File: src/rtl/apb_fetch_unit_pkg.sv
`default_nettype none
// ============================================================================
// Module   : fetch_pkg
// Purpose  : Shared types and constants for the APB instruction fetch unit.
// Revision : 1.0 - initial release
// ============================================================================
package fetch_pkg;

    localparam int FETCH_ADDR_W = 8;
    localparam int FETCH_DATA_W = 16;

    typedef enum logic [1:0] {
        SETUP  = 2'd0,
        ACCESS = 2'd1,
        HOLD   = 2'd2,
        ERR    = 2'd3
    } fetch_state_t;

    // Opcode lives in word[15:12]; only OP_IMM changes fetch behaviour
    localparam logic [3:0] OP_ADD = 4'h1;
    localparam logic [3:0] OP_SUB = 4'h2;
    localparam logic [3:0] OP_IMM = 4'h3;

endpackage
`default_nettype wire

File: src/rtl/apb_fetch_unit_if.sv
`default_nettype none
// ============================================================================
// Module   : apb_fetch_unit_if
// Purpose  : APB read port, instruction handshake and redirect bundle.
// Revision : 1.0 - initial release
// ============================================================================
interface apb_fetch_unit_if
    import fetch_pkg::*;
#(
    parameter int ADDR_W = FETCH_ADDR_W,
    parameter int DATA_W = FETCH_DATA_W
);

    logic [ADDR_W-1:0] paddr;
    logic              psel;
    logic              penable;
    logic              pwrite;
    logic [DATA_W-1:0] prdata;
    logic              pready;
    logic              pslverr;

    logic              ins_valid;
    logic              ins_ready;
    logic [DATA_W-1:0] ins_word;
    logic [DATA_W-1:0] ins_imm;
    logic              ins_has_imm;
    logic [ADDR_W-1:0] ins_pc;

    logic              redirect;
    logic [ADDR_W-1:0] redirect_pc;
    logic              fetch_err;

    // Fetch unit side
    modport master (
        output paddr, psel, penable, pwrite,
        input  prdata, pready, pslverr,
        output ins_valid, ins_word, ins_imm, ins_has_imm, ins_pc,
        input  ins_ready,
        input  redirect, redirect_pc,
        output fetch_err
    );

    // Memory / processor side
    modport slave (
        input  paddr, psel, penable, pwrite,
        output prdata, pready, pslverr,
        input  ins_valid, ins_word, ins_imm, ins_has_imm, ins_pc,
        output ins_ready,
        output redirect, redirect_pc,
        input  fetch_err
    );

endinterface
`default_nettype wire

File: src/rtl/apb_fetch_unit_rd_port.sv
`default_nettype none
// ============================================================================
// Module   : apb_rd_port
// Purpose  : Single-read APB master; owns psel/penable/paddr, reports done/err.
// Revision : 1.0 - initial release
// ============================================================================
module apb_rd_port #(
    parameter int              ADDR_W     = 8,
    parameter logic [ADDR_W-1:0] RESET_ADDR = '0
) (
    input  wire logic              clk,
    input  wire logic              rst_n,
    input  wire logic              start,
    input  wire logic [ADDR_W-1:0] start_addr,
    input  wire logic              pready,
    input  wire logic              pslverr,
    output logic                   psel,
    output logic                   penable,
    output logic [ADDR_W-1:0]      paddr,
    output logic                   done,
    output logic                   err
);

    logic              r_psel;
    logic              r_penable;
    logic [ADDR_W-1:0] r_paddr;

    // Reset parks the port in the setup phase of a read at RESET_ADDR, so the
    // first fetch is on the bus in the very first cycle after release.
    always_ff @(posedge clk) begin
        if (!rst_n) begin
            r_psel    <= 1'b1;
            r_penable <= 1'b0;
            r_paddr   <= RESET_ADDR;
        end else if (start) begin
            r_psel    <= 1'b1;
            r_penable <= 1'b0;
            r_paddr   <= start_addr;
        end else if (r_psel && !r_penable) begin
            r_penable <= 1'b1;
        end else if (done) begin
            r_psel    <= 1'b0;
            r_penable <= 1'b0;
        end
    end

    // Gating with rst_n drops the bus to idle in the same cycle reset asserts
    assign psel    = r_psel & rst_n;
    assign penable = r_penable & rst_n;
    assign paddr   = r_paddr;

    assign done = r_psel & r_penable & pready;
    assign err  = done & pslverr;

endmodule
`default_nettype wire

File: src/rtl/apb_fetch_unit.sv
`default_nettype none
// ============================================================================
// Module   : apb_fetch_unit
// Purpose  : APB instruction fetch with two-word (opcode + immediate) assembly,
//            valid/ready delivery, PC redirect and sticky slave-error halt.
//            Define APB_FETCH_IMM_EN to enable two-word assembly.
// Revision : 1.0 - initial release
// ============================================================================
module apb_fetch_unit
    import fetch_pkg::*;
#(
    parameter int                ADDR_W     = FETCH_ADDR_W,
    parameter int                DATA_W     = FETCH_DATA_W,
    parameter logic [ADDR_W-1:0] RESET_PC   = '0,
    parameter logic [3:0]        IMM_OPCODE = OP_IMM
) (
    input  wire logic        clk,
    input  wire logic        rst_n,
    apb_fetch_unit_if.master bus
);

    localparam logic [1:0] ST_SETUP  = SETUP;
    localparam logic [1:0] ST_ACCESS = ACCESS;
    localparam logic [1:0] ST_HOLD   = HOLD;
    localparam logic [1:0] ST_ERR    = ERR;

    localparam logic [ADDR_W-1:0] c_pc_one = ADDR_W'(1);

    logic [1:0]        r_state;
    logic [ADDR_W-1:0] r_pc;
    logic              r_redir_pend;
    logic [ADDR_W-1:0] r_redir_pc;
    logic              r_fetch_err;
    logic [DATA_W-1:0] r_ins_word;
    logic [ADDR_W-1:0] r_ins_pc;

    logic              w_start;
    logic [ADDR_W-1:0] w_start_addr;
    logic              w_done;
    logic              w_err;
    logic              w_redir_any;
    logic [ADDR_W-1:0] w_redir_tgt;
    logic [ADDR_W-1:0] w_pc_inc;
    logic              w_deliver_ok;
    logic              w_first_imm;
    logic              w_second;
    logic              w_capture_first;

    apb_rd_port #(
        .ADDR_W     (ADDR_W),
        .RESET_ADDR (RESET_PC)
    ) u_rd_port (
        .clk        (clk),
        .rst_n      (rst_n),
        .start      (w_start),
        .start_addr (w_start_addr),
        .pready     (bus.pready),
        .pslverr    (bus.pslverr),
        .psel       (bus.psel),
        .penable    (bus.penable),
        .paddr      (bus.paddr),
        .done       (w_done),
        .err        (w_err)
    );

    // A redirect seen during ACCESS is parked until the transfer completes
    assign w_redir_any  = r_redir_pend | bus.redirect;
    assign w_redir_tgt  = bus.redirect ? bus.redirect_pc : r_redir_pc;
    assign w_pc_inc     = r_pc + c_pc_one;
    assign w_deliver_ok = w_done & ~w_err & ~w_redir_any;

    assign w_capture_first = (r_state == ST_ACCESS) & w_deliver_ok & ~w_second;

    always_comb begin
        w_start      = 1'b0;
        w_start_addr = r_pc;
        case (r_state)
            ST_SETUP: begin
                if (bus.redirect) begin
                    w_start      = 1'b1;
                    w_start_addr = bus.redirect_pc;
                end
            end
            ST_ACCESS: begin
                if (w_done && !w_err) begin
                    if (w_redir_any) begin
                        w_start      = 1'b1;
                        w_start_addr = w_redir_tgt;
                    end else if (w_first_imm) begin
                        w_start      = 1'b1;
                        w_start_addr = w_pc_inc;
                    end
                end
            end
            ST_HOLD: begin
                // Redirect and acceptance together: instruction consumed, redirect owns the PC
                if (bus.redirect) begin
                    w_start      = 1'b1;
                    w_start_addr = bus.redirect_pc;
                end else if (bus.ins_ready) begin
                    w_start      = 1'b1;
                    w_start_addr = w_pc_inc;
                end
            end
            ST_ERR: begin
                if (bus.redirect) begin
                    w_start      = 1'b1;
                    w_start_addr = bus.redirect_pc;
                end
            end
            default: begin
                w_start = 1'b0;
            end
        endcase
    end

    always_ff @(posedge clk) begin
        if (!rst_n) begin
            r_state      <= ST_SETUP;
            r_pc         <= RESET_PC;
            r_redir_pend <= 1'b0;
            r_redir_pc   <= RESET_PC;
            r_fetch_err  <= 1'b0;
            r_ins_word   <= '0;
            r_ins_pc     <= RESET_PC;
        end else begin
            case (r_state)
                ST_SETUP: begin
                    if (!bus.redirect) begin
                        r_state <= ST_ACCESS;
                    end
                end
                ST_ACCESS: begin
                    if (w_done) begin
                        r_redir_pend <= 1'b0;
                        if (w_err) begin
                            r_state     <= ST_ERR;
                            r_fetch_err <= 1'b1;
                        end else if (w_redir_any || w_first_imm) begin
                            r_state <= ST_SETUP;
                        end else begin
                            r_state <= ST_HOLD;
                        end
                    end else if (bus.redirect) begin
                        r_redir_pend <= 1'b1;
                        r_redir_pc   <= bus.redirect_pc;
                    end
                end
                ST_HOLD: begin
                    if (bus.redirect || bus.ins_ready) begin
                        r_state <= ST_SETUP;
                    end
                end
                ST_ERR: begin
                    if (bus.redirect) begin
                        r_state     <= ST_SETUP;
                        r_fetch_err <= 1'b0;
                    end
                end
                default: begin
                    r_state <= ST_SETUP;
                end
            endcase

            if (w_start) begin
                r_pc <= w_start_addr;
            end

            if (w_capture_first) begin
                r_ins_word <= bus.prdata;
                r_ins_pc   <= r_pc;
            end
        end
    end

`ifdef APB_FETCH_IMM_EN
    logic              r_second;
    logic              r_has_imm;
    logic [DATA_W-1:0] r_imm;

    assign w_second    = r_second;
    assign w_first_imm = ~r_second & (bus.prdata[DATA_W-1 -: 4] == IMM_OPCODE);

    always_ff @(posedge clk) begin
        if (!rst_n) begin
            r_second  <= 1'b0;
            r_has_imm <= 1'b0;
            r_imm     <= '0;
        end else if (r_state == ST_ACCESS && w_done) begin
            r_second <= w_deliver_ok & w_first_imm;
            if (w_deliver_ok && r_second) begin
                r_imm     <= bus.prdata;
                r_has_imm <= 1'b1;
            end else if (w_deliver_ok && !w_first_imm) begin
                r_imm     <= '0;
                r_has_imm <= 1'b0;
            end
        end else if (bus.redirect) begin
            r_second <= 1'b0;
        end
    end

    assign bus.ins_imm     = r_imm;
    assign bus.ins_has_imm = r_has_imm;
`else
    logic w_unused_imm_opcode;

    assign w_second            = 1'b0;
    assign w_first_imm         = 1'b0;
    assign w_unused_imm_opcode = ^IMM_OPCODE;
    assign bus.ins_imm         = '0;
    assign bus.ins_has_imm     = 1'b0;
`endif

    assign bus.pwrite    = 1'b0;
    assign bus.ins_valid = (r_state == ST_HOLD);
    assign bus.ins_word  = r_ins_word;
    assign bus.ins_pc    = r_ins_pc;
    assign bus.fetch_err = r_fetch_err;

endmodule
`default_nettype wire

File: src/flat_wrapper.sv
// flat-port wrapper written by rule: the top's interface ports become plain ports
module apb_fetch_unit_flat import fetch_pkg::*;
#(
    parameter int                ADDR_W     = FETCH_ADDR_W,
    parameter int                DATA_W     = FETCH_DATA_W,
    parameter logic [ADDR_W-1:0] RESET_PC   = '0,
    parameter logic [3:0]        IMM_OPCODE = OP_IMM
)
  (clk, rst_n, bus_paddr, bus_psel, bus_penable, bus_pwrite, bus_prdata, bus_pready, bus_pslverr, bus_ins_valid, bus_ins_word, bus_ins_imm, bus_ins_has_imm, bus_ins_pc, bus_ins_ready, bus_redirect, bus_redirect_pc, bus_fetch_err);
  apb_fetch_unit_if #(.ADDR_W(ADDR_W), .DATA_W(DATA_W)) bus_i ();
  input  wire logic clk;
  input  wire logic rst_n;
  output wire logic [$bits(bus_i.paddr)-1:0] bus_paddr;
  output wire logic [$bits(bus_i.psel)-1:0] bus_psel;
  output wire logic [$bits(bus_i.penable)-1:0] bus_penable;
  output wire logic [$bits(bus_i.pwrite)-1:0] bus_pwrite;
  input wire logic [$bits(bus_i.prdata)-1:0] bus_prdata;
  input wire logic [$bits(bus_i.pready)-1:0] bus_pready;
  input wire logic [$bits(bus_i.pslverr)-1:0] bus_pslverr;
  output wire logic [$bits(bus_i.ins_valid)-1:0] bus_ins_valid;
  output wire logic [$bits(bus_i.ins_word)-1:0] bus_ins_word;
  output wire logic [$bits(bus_i.ins_imm)-1:0] bus_ins_imm;
  output wire logic [$bits(bus_i.ins_has_imm)-1:0] bus_ins_has_imm;
  output wire logic [$bits(bus_i.ins_pc)-1:0] bus_ins_pc;
  input wire logic [$bits(bus_i.ins_ready)-1:0] bus_ins_ready;
  input wire logic [$bits(bus_i.redirect)-1:0] bus_redirect;
  input wire logic [$bits(bus_i.redirect_pc)-1:0] bus_redirect_pc;
  output wire logic [$bits(bus_i.fetch_err)-1:0] bus_fetch_err;
  assign bus_paddr = bus_i.paddr;
  assign bus_psel = bus_i.psel;
  assign bus_penable = bus_i.penable;
  assign bus_pwrite = bus_i.pwrite;
  assign bus_i.prdata = bus_prdata;
  assign bus_i.pready = bus_pready;
  assign bus_i.pslverr = bus_pslverr;
  assign bus_ins_valid = bus_i.ins_valid;
  assign bus_ins_word = bus_i.ins_word;
  assign bus_ins_imm = bus_i.ins_imm;
  assign bus_ins_has_imm = bus_i.ins_has_imm;
  assign bus_ins_pc = bus_i.ins_pc;
  assign bus_i.ins_ready = bus_ins_ready;
  assign bus_i.redirect = bus_redirect;
  assign bus_i.redirect_pc = bus_redirect_pc;
  assign bus_fetch_err = bus_i.fetch_err;
  apb_fetch_unit #(.ADDR_W(ADDR_W), .DATA_W(DATA_W), .RESET_PC(RESET_PC), .IMM_OPCODE(IMM_OPCODE)) u_core (.clk(clk), .rst_n(rst_n), .bus(bus_i));
endmodule
File: config.mk
export PLATFORM = ihp-sg13g2
export DESIGN_NAME = apb_fetch_unit_flat
export DESIGN_NICKNAME = d
export VERILOG_FILES = /design/src/rtl/apb_fetch_unit_pkg.sv /design/src/rtl/apb_fetch_unit_if.sv /design/src/rtl/apb_fetch_unit_rd_port.sv /design/src/rtl/apb_fetch_unit.sv /design/src/flat_wrapper.sv
export SDC_FILE = /design/constraint.sdc
export NUM_CORES = 1
export LEC_CHECK = 0
export ABC_CLOCK_PERIOD_IN_PS = 1190
export BUFFER_PORTS_ARGS = -buffer_cell sg13g2_buf_2
export CORE_ASPECT_RATIO = 0.9
export CORE_UTILIZATION = 48
export DETAILED_ROUTE_END_ITERATION = 10
export PLACE_DENSITY = 0.84
export SKIP_CTS_REPAIR_TIMING = 1
export SYNTH_ARGS = -nofsm -noshare
export SYNTH_HDL_FRONTEND = slang
export SYNTH_SLANG_ARGS = --single-unit
File: constraint.sdc
create_clock -name clk -period 1.19 [get_ports clk]
set_clock_uncertainty 0.2 [all_clocks]
set_input_delay 0.119 -clock clk [delete_from_list [all_inputs] [get_ports clk]]
set_output_delay 0.119 -clock clk [all_outputs]
set_load 0.1 [all_outputs]
==> flow_summary_export.csv, run 1 <==
group,metric,value,unit
synthesis,syn-instance-count,313,
routing,dr.pass1.iters,5,
synthesis,ys_warn_count,1,
critical_path,cp_top_family,"simple AND/OR/NAND/NOR gates",
routing,wirelength,14.1,mm
timing,setup-violations-final,43,
layout,drive_gt1_share,31.6,%
worst_hold_path,min-delay-start,"bus_pslverr",
synthesis,synth_common_cells,"dfrbpq_1, a21oi_1, nand2b_1",
critical_path,reg2reg_setup_slack,-0.23,ns
pwr,irDropWorstVdd,8.16,mV
clocking,cts_buffers,9,
floorplan,fp.dieW,140,um
layout,syn2layout_area_growth,55.3,%
placement,io_buffer_count,65,
routing,vias,3110,
global_route,overflow,0,
floorplan,n_tap_cell,0,
clocking,cts.reportedPaths.clkPinSlew,0.06,ns
synthesis,yosys.area.top_type_share,47.3,%
timing,fin_crit_sh,119,%
synthesis,synth_cell_type_count,32,
critical_path,critPathMaxStageDelay,0.25,ns
clocking,cts_sinks,46,
floorplan,core_area,9490,um^2
pwr,comb_power_share,20.1,%
timing,slew_violations,0,
synthesis,synth_top_cell_by_area,"dfrbpq_1",
placement,dp_slack,-0.315,ns
placement,placed_cells,474,
critical_path,crit_slowest_cell,"or4_1",
critical_path,reg2reg_depth,6,
synthesis,ys_top_cells_by_area,"dfrbpq_1, a21oi_1, nand2b_1, nand2_2, o21ai_1",
pwr,power.share.switching,24.9,%
critical_path,crit_chain,"nand3_1, or4_1, and3_1, buf_8, a221oi_1, a221oi_1",
critical_path,timing.rr.end,"u_core.r_pc[6]",
critical_path,critPathKind,"register to register",
placement,finalWeightedCongestion,0.503,
synthesis,synth_ff_type,"dfrbpq_1",
synthesis,netlist_area,4760,um^2
routing,dr.first_iter.drc_count,296,
pwr,seqPwrFrac,59.8,%
global_route,antenna_found_initial,0,
timing,worst_slack,-0.228,ns
clocking,cts_tree,"built",
timing,relSlewSlack,91.1,%
job,drv_cap,0,
critical_path,timing.rr.start,"u_core.u_rd_port.r_psel",
timing,drv_fanout,0,
worst_hold_path,min_path_cells,4,
floorplan,initial_utilization,50.2,%
global_route,grt_pass1_wl,15.9,mm
timing,fmax,705,MHz
pwr,p_leak,207,nW
layout,nets,554,
clocking,clockBufferDepth,2,
synthesis,synth_seq_cells,46,
routing,avgViaCountPerCell,5.88,
outcome,violations,"setup timing",
global_route,grt_pass1_vias,2611,
routing,drc,0,
critical_path,worst_setup_path_end_kind,"register",
placement,place_hpwl,8.31,mm
routing,wl_per_cell,26.6,um
pwr,clkPwrFrac,20.1,%
global_route,grtUsageTotal,7.76,%
clocking,h-tree-depth,3,
pwr,power_per_cell_area,492,nW/um^2
critical_path,path_buf_inv,1,
layout,final_cells,529,
timing,tightest_slew,0.223,ns
critical_path,cp_data_required_time,1.10,ns
outcome,status,"finished, violations left",
layout,antenna_cells,0,
critical_path,cp_max_fo,8,
floorplan,dieArea,18100,um^2
timing,finalHoldViolations,0,
floorplan,die_h,129,um
floorplan,top_level_ports,84,
synthesis,ys_seq_area_share,47.3,%
pwr,p_sw,906,uW
critical_path,cp-start-kind,"register",
worst_hold_path,min_path_type,"input pin to register",
timing,rsz0062_at_grt,"yes",
synthesis,yosysMostFrequentCell,"dfrbpq_1",
timing,min_period,1.42,ns
floorplan,core.rowCount,24,
routing,antenna_left,0,
clocking,cts-root-buf,"buf_4",
synthesis,syn_area_per_cell,15.2,um^2
worst_hold_path,hold_path_end,"u_core.r_state[1]",
pwr,internal_power,2.73,mW
clocking,clock_latency,0.24,ns
layout,fill_cells,347,
critical_path,cpMostUsedCell,"a221oi_1",
global_route,grt_start_max_net_pins,9,
critical_path,arrival,1.33,ns
-- final cells by class --
class                           instances  area (um^2)  area share (%)
Sequential cell                        46         2270            30.7
Timing Repair Buffer                  177         2250            30.5
Multi-Input combinational cell        215         2160            29.2
Tie cell                               64          464            6.28
Clock buffer                           14          167            2.26
Inverter                               11         67.1           0.908
Clock inverter                          2         10.9           0.147
-- registers in the layout (all words and copies together), names as in the netlist --
signal	flops
u_core.bus.ins_word	16
u_core.bus.ins_pc	8
u_core.r_pc	8
u_core.r_redir_pc	8
u_core.r_state	2
u_core.bus.fetch_err	1
u_core.r_redir_pend	1
u_core.u_rd_port.r_penable	1
u_core.u_rd_port.r_psel	1
-- worst reg2reg max path: cells and delay by family (launching register included) --
kind	cells	stage delay (ns)
AND/OR/NAND/NOR	3	0.56
AO/OA/AOI/OAI	2	0.25
buffers and inverters	1	0.10
flip-flops	1	0.19
-- per-layer routing --
layer   vias up  wire length [um]  GRT usage, %
Metal3      259              5170          11.4
Metal5        -                18             0
Metal2     1409              7310          21.0
Metal4        4              1590        0.0536
Metal1     1438                 -             -
-- logic make-up (layout without fill, tap and decap cells) --
kind of cell / Yosys count / count (layout) / share of synthesized area [%]
multiplexers: 1 / 1 / 0.381
buffers and inverters: 50 / 204 / 9.45
XOR/XNOR: 4 / 4 / 1.22
AND/OR/NAND/NOR: 132 / 132 / 25.2
AO/OA/AOI/OAI: 78 / 78 / 16.1
flip-flops: 46 / 46 / 47.3
other: 2 / 64 / 0.305
-- worst max path at each step --
stage | from | to | slack (ns) | depth (start not counted)
after global routing | u_core.u_rd_port.r_psel | u_core.r_pc[6] | -0.29 | 6
after detailed placement | bus_pready | u_core.bus.ins_word[0] | -0.31 | 8
final | u_core.u_rd_port.r_psel | u_core.r_pc[6] | -0.23 | 6
after global placement | bus_pready | u_core.r_pc[5] | -0.11 | 7
after floorplan | u_core.r_pc[1] | u_core.r_pc[6] | -0.15 | 5
after CTS | u_core.u_rd_port.r_psel | u_core.bus.ins_pc[2] | -0.32 | 7
-- power by group through the flow --
stage / sequential, mW / clock [mW] / combinational, mW
floorplan: 2.31 / 0 / 0.321
global placement: 2.20 / 0 / 0.570
detailed placement: 2.20 / 0 / 0.580
CTS: 2.17 / 0.718 / 0.584
global route: 2.17 / 0.810 / 0.768
finish: 2.17 / 0.730 / 0.731
-- layout by cell type, fill, tap and decap left out, drive strengths merged, types with 3 or more instances in the layout --
cell type,instances
nor3,3
a21oi,41
dlygate4sd3,28
nor2,16
tiehi,46
or2,3
and3,3
a221oi,8
dfrbpq,46
o21ai,22
nand2,46
nand2b,36
and2,3
a22oi,6
tielo,18
nand3,13
inv,13
nand4,3
buf,163
-- through the flow --
stage | hold slack, ns | area, um^2 | total power [mW] | TNS [ns] | utilization (%)
after floorplan | 0.0222 | 5270 | 2.63 | -0.555 | -
after global placement | 0.0848 | 6150 | 2.77 | -2.55 | 64.8
after detailed placement | 0.0900 | 6170 | 2.78 | -5.15 | 65.0
after CTS | -0.159 | 6350 | 3.47 | -5.69 | 66.9
after global routing | 0.00930 | 7390 | 3.75 | -7.47 | 77.9
final | 0.0163 | 7390 | 3.64 | -5.21 | 77.9
Power figures use the tool's default switching activity.
==> inputs of run 2 (changes only) <==
BUFFER_PORTS_ARGS = default   (was -buffer_cell sg13g2_buf_2)
CORE_UTILIZATION = 50   (was 48)
DONT_BUFFER_PORTS = 1   (was default)
PLACE_DENSITY = 0.76   (was 0.84)
==> run 2 against run 1 <==
- combinational power is 15% lower
- flip-flop and latch count stayed put
- cell area is 8.3% lower
- count of clock-buffer cells in the layout stayed put
- sequential share of layout area is 2.8 points higher
- hold slack worse by 0.24 ns
- fmax is 8.7% higher
- non-clock buffer count is 47 lower
- the flow finishes with violations (hold timing, setup timing)
==> flow_summary_export.csv, run 2 (same netlist as run 1, synthesis figures left out) <==
group,metric,value,unit
routing,avgViaCountPerCell,5.35,
clocking,cts_buffers,9,
layout,antenna_cells,0,
global_route,grt_pass1_vias,2502,
timing,setup_tns,-2.77,ns
routing,dr.pass1.iters,4,
timing,rsz0062_at_grt,"yes",
global_route,grt_pass1_wl,15.1,mm
outcome,status,"finished, violations left",
layout,drive_gt1_share,25.3,%
floorplan,initial_utilization,51.3,%
pwr,power_per_cell_area,514,nW/um^2
floorplan,core.rowCount,24,
routing,wirelength,10.7,mm
clocking,clock_latency,0.23,ns
worst_hold_path,min_path_type,"input pin to register",
critical_path,cp_data_required_time,1.09,ns
layout,final_common_cell,"buf_1",
global_route,grt_use_metal2,19.0,%
critical_path,timing.rr.end,"u_core.bus.ins_pc[0]",
layout,final_cell_mix,"buf_1, tiehi, buf_2",
floorplan,n_tap_cell,0,
pwr,internal_power,2.68,mW
outcome,violations,"hold timing, setup timing",
routing,vias,2581,
routing,drc,0,
critical_path,critPathKind,"register to register",
placement,io_buffer_count,0,
critical_path,crit_path_end,"u_core.bus.ins_pc[0]",
pwr,power.share.switching,23.1,%
critical_path,startpoint,"u_core.r_state[0]",
pwr,comb_power_share,17.8,%
critical_path,worst_setup_path_end_kind,"register",
routing,dr.first_iter.drc_count,150,
pwr,seqPwrFrac,62.4,%
timing,finalHoldViolations,12,
clocking,h-tree-depth,3,
timing,tightest_slew,0.461,ns
pwr,design_power_total,3.49,mW
routing,wl_metal2,5.66,mm
clocking,clockBufferDepth,2,
pwr,p_sw,806,uW
timing,fin_crit_sh,110,%
timing,min_period,1.30,ns
global_route,use_metal3,11.9,%
critical_path,cp-start-kind,"register",
job,drv_cap,0,
placement,finalWeightedCongestion,0.507,
floorplan,die_h,128,um
pwr,irDropWorstVdd,5.91,mV
critical_path,cp_max_fo,7,
critical_path,reg2reg_setup_slack,-0.11,ns
clocking,cts_sinks,46,
floorplan,core_area,9280,um^2
clocking,cts_tree,"built",
floorplan,top_level_ports,84,
layout,largest_register_ffs,16,
timing,holdWs,-0.226,ns
critical_path,timing.rr.start,"u_core.r_state[0]",
floorplan,fp.dieW,138,um
global_route,grt.metal4_usage,0.248,%
routing,antenna_left,0,
routing,wl_per_cell,22.1,um
placement,place_hpwl,7.59,mm
global_route,overflow,0,
global_route,busiest_layer,"Metal2",
layout,syn2layout_area_growth,42.4,%
clocking,cts.reportedPaths.clkPinSlew,0.05,ns
layout,nets,507,
floorplan,dieArea,17600,um^2
routing,wl_metal3,4.59,mm
critical_path,reg2reg_depth,7,
timing,fmax,767,MHz
critical_path,arrival,1.20,ns
global_route,grt_start_max_net_pins,19,
pwr,clkPwrFrac,19.8,%
timing,setup-violations-final,43,
timing,slew_violations,0,
clocking,cts-root-buf,"buf_4",
routing,metal4WireLength,415,um
timing,drv_fanout,0,
global_route,antenna_found_initial,0,
pwr,p_leak,205,nW
timing,relSlewSlack,81.6,%
global_route,grtUsageTotal,7.51,%
timing,worst_slack,-0.114,ns
run 2: layer usage:
layer   vias to the layer above  part of all wire [%]
Metal1                     1349                     -
Metal2                     1162                    53
Metal3                       70                    43
Metal4                        0                   3.9
Metal5                        -                     0
run 2: worst min-delay path by stage:
stage / from / to / slack, ns / cells after the start
global placement: rst_n / u_core.r_redir_pend / 0.01 / 2
CTS: rst_n / u_core.r_pc[0] / -0.23 / 2
floorplan: bus_prdata[0] / u_core.bus.ins_word[0] / 0.02 / 2
finish: rst_n / u_core.r_pc[0] / -0.23 / 2
detailed placement: rst_n / u_core.u_rd_port.r_psel / 0.01 / 1
global route: rst_n / u_core.r_pc[5] / -0.24 / 2
run 2: power by group through the flow:
stage | registers, mW | logic, mW | clock network, mW
final | 2.17 | 0.621 | 0.691
after global routing | 2.18 | 0.660 | 0.770
after CTS | 2.17 | 0.501 | 0.713
after detailed placement | 2.20 | 0.499 | 0
after global placement | 2.20 | 0.493 | 0
after floorplan | 2.31 | 0.321 | 0
run 2: worst max-delay path: stages (launching register included):
cell	delay (ns)
dfrbpq_2	0.25
nand2b_1	0.12
nor4_2	0.16
buf_8	0.14
buf_16	0.08
buf_16	0.07
nand2_1	0.06
a21oi_1	0.09
run 2: layout make-up:
class / count / area [um^2]
inverter: 11 / 61.7
timing repair buffer: 130 / 1660
tie: 64 / 464
clock inverter: 2 / 10.9
sequential: 46 / 2270
clock buffer: 14 / 167
fill: 432 / 2490
multi-input combinational: 215 / 2140
run 2: through the flow:
step	worst slack, ns	instance area, um^2	cells	utilization (%)	hold slack (ns)
CTS	-0.168	5930	446	63.9	-0.234
global route	-0.193	6780	482	73.1	-0.237
global placement	-0.0882	5750	430	62.0	0.0149
finish	-0.114	6780	482	73.1	-0.226
floorplan	-0.154	5270	375	-	0.0222
detailed placement	-0.126	5750	430	62.0	0.0130
==> inputs of run 3 (changes only) <==
CORE_ASPECT_RATIO = 2   (was 0.9)
==> run 3 against run 2 <==
- the run ends with hold timing, fanout limit, setup timing unresolved
- non-clock buffer count down 5
- sequential power about the same
- critical endpoint is now u_core.bus.ins_word[8]
- combinational power about the same
- cell area down 0.19%
- utilization down 0.65 points
- global-route usage up 0.20 points
- die area up 2.3%
==> flow_summary_export.csv, run 3 (same netlist as run 1, synthesis figures left out) <==
group,metric,value,unit
timing,slew_violations,0,
critical_path,arrival,1.21,ns
timing,finalHoldViolations,10,
pwr,power.share.switching,23.3,%
timing,rsz0062_at_grt,"yes",
pwr,p_leak,217,nW
routing,avgViaCountPerCell,5.56,
clocking,cts_buffers,9,
clocking,cts.reportedPaths.clkPinSlew,0.05,ns
layout,final_cells,477,
floorplan,n_tap_cell,0,
placement,finalWeightedCongestion,0.498,
timing,fin_crit_sh,109,%
floorplan,dieArea,18000,um^2
routing,metal4WireLength,795,um
global_route,grtUsageTotal,7.72,%
layout,drive_gt1_share,25.4,%
layout,antenna_cells,0,
timing,fmax,768,MHz
clocking,cts-root-buf,"buf_4",
timing,relSlewSlack,81.7,%
layout,largest_register_ffs,16,
global_route,overflow,0,
worst_hold_path,min-delay-start,"rst_n",
routing,wl_metal2,6.44,mm
outcome,violations,"hold timing, fanout limit, setup timing",
pwr,comb_power_share,17.8,%
critical_path,critPathKind,"register to register",
critical_path,cp_data_required_time,1.10,ns
placement,io_buffer_count,0,
clocking,clock_latency,0.23,ns
critical_path,cp-start-kind,"register",
timing,holdWs,-0.222,ns
routing,dr.pass1.iters,4,
routing,dr.max_layer_used,"Metal5",
global_route,grt_start_max_net_pins,19,
job,drv_cap,0,
layout,nets,502,
clocking,cts_tree,"built",
pwr,clkPwrFrac,19.9,%
routing,drc,0,
floorplan,core.rowCount,36,
routing,wl_per_cell,23.3,um
clocking,clockBufferDepth,2,
layout,final_common_cell,"tiehi",
floorplan,core_area,9340,um^2
timing,tightest_slew,0.460,ns
pwr,p_sw,816,uW
routing,vias,2654,
pwr,power_per_cell_area,517,nW/um^2
routing,wl_metal3,3.84,mm
timing,min_period,1.30,ns
outcome,status,"finished, violations left",
routing,antenna_left,0,
clocking,cts_sinks,46,
floorplan,top_level_ports,84,
global_route,grt_pass1_vias,2313,
floorplan,die_h,173,um
global_route,grt_pass1_wl,15.1,mm
clocking,h-tree-depth,3,
placement,dp_slack,-0.146,ns
pwr,internal_power,2.68,mW
critical_path,cp_max_fo,8,
critical_path,worst_setup_path_end_kind,"register",
critical_path,startpoint,"u_core.u_rd_port.r_penable",
timing,setup-violations-final,42,
pwr,irDropWorstVdd,5.41,mV
timing,worst_slack,-0.113,ns
floorplan,initial_utilization,51.0,%
pwr,seqPwrFrac,62.3,%
layout,syn2layout_area_growth,42.1,%
timing,drv_fanout,1,
critical_path,timing.rr.start,"u_core.u_rd_port.r_penable",
placement,place_hpwl,8.00,mm
layout,final_cell_mix,"tiehi, buf_1, dfrbpq_1",
routing,dr.first_iter.drc_count,211,
global_route,antenna_found_initial,0,
floorplan,fp.dieW,104,um
worst_hold_path,min_path_type,"input pin to register",
placement,placed_cells,423,
routing,wirelength,11.1,mm
timing,setup_tns,-3.12,ns
[run 3: stage by stage]
stage                     cell area (um^2)  utilization [%]  hold slack [ns]  power (mW)
after floorplan                       5270                -           0.0222        2.63
after global placement                5730             61.4           0.0189        2.70
after detailed placement              5730             61.4           0.0203        2.70
after CTS                             5910             63.3           -0.240        3.39
after global routing                  6770             72.5           -0.247        3.62
final                                 6770             72.5           -0.222        3.50
[run 3: final cells by class]
class	count	area (um^2)
clock buffers	14	167
clock inverters	2	10.9
fillers	404	2570
inverters	11	63.5
multi-input cells	215	2140
flip-flops and latches	46	2270
tie cells	64	464
repair buffers	125	1650
[run 3: power groups by stage]
| stage | clock, mW | combinational [mW] | sequential (mW) |
|---|---|---|---|
| after floorplan | 0 | 0.321 | 2.31 |
| after global placement | 0 | 0.491 | 2.20 |
| after detailed placement | 0 | 0.497 | 2.21 |
| after CTS | 0.716 | 0.499 | 2.18 |
| after global routing | 0.780 | 0.661 | 2.18 |
| final | 0.697 | 0.624 | 2.18 |
[run 3: path summary, 6_finish.rpt]
kind	end	slack, ns	depth (start not counted)
max	u_core.bus.ins_word[8]	-0.11	7
min reg2reg	u_core.bus.ins_word[6]	0.10	2
max reg2reg	u_core.bus.ins_word[8]	-0.11	7
min	u_core.r_pc[2]	-0.22	2
[run 3: critical path, cell delays in order (launching register included)]
cell and delay, ns:
dfrbpq_1 0.19, nand3_1 0.08, buf_4 0.10, nor4_2 0.19, buf_8 0.17, buf_16 0.10
nand2b_1 0.07, a21oi_1 0.07
[run 3: metal layers]
layer / track usage (%) / vias up
Metal1: - / 1335
Metal2: 22.9 / 1202
Metal3: 9.20 / 115
Metal4: 0.420 / 2
Metal5: 0 / -
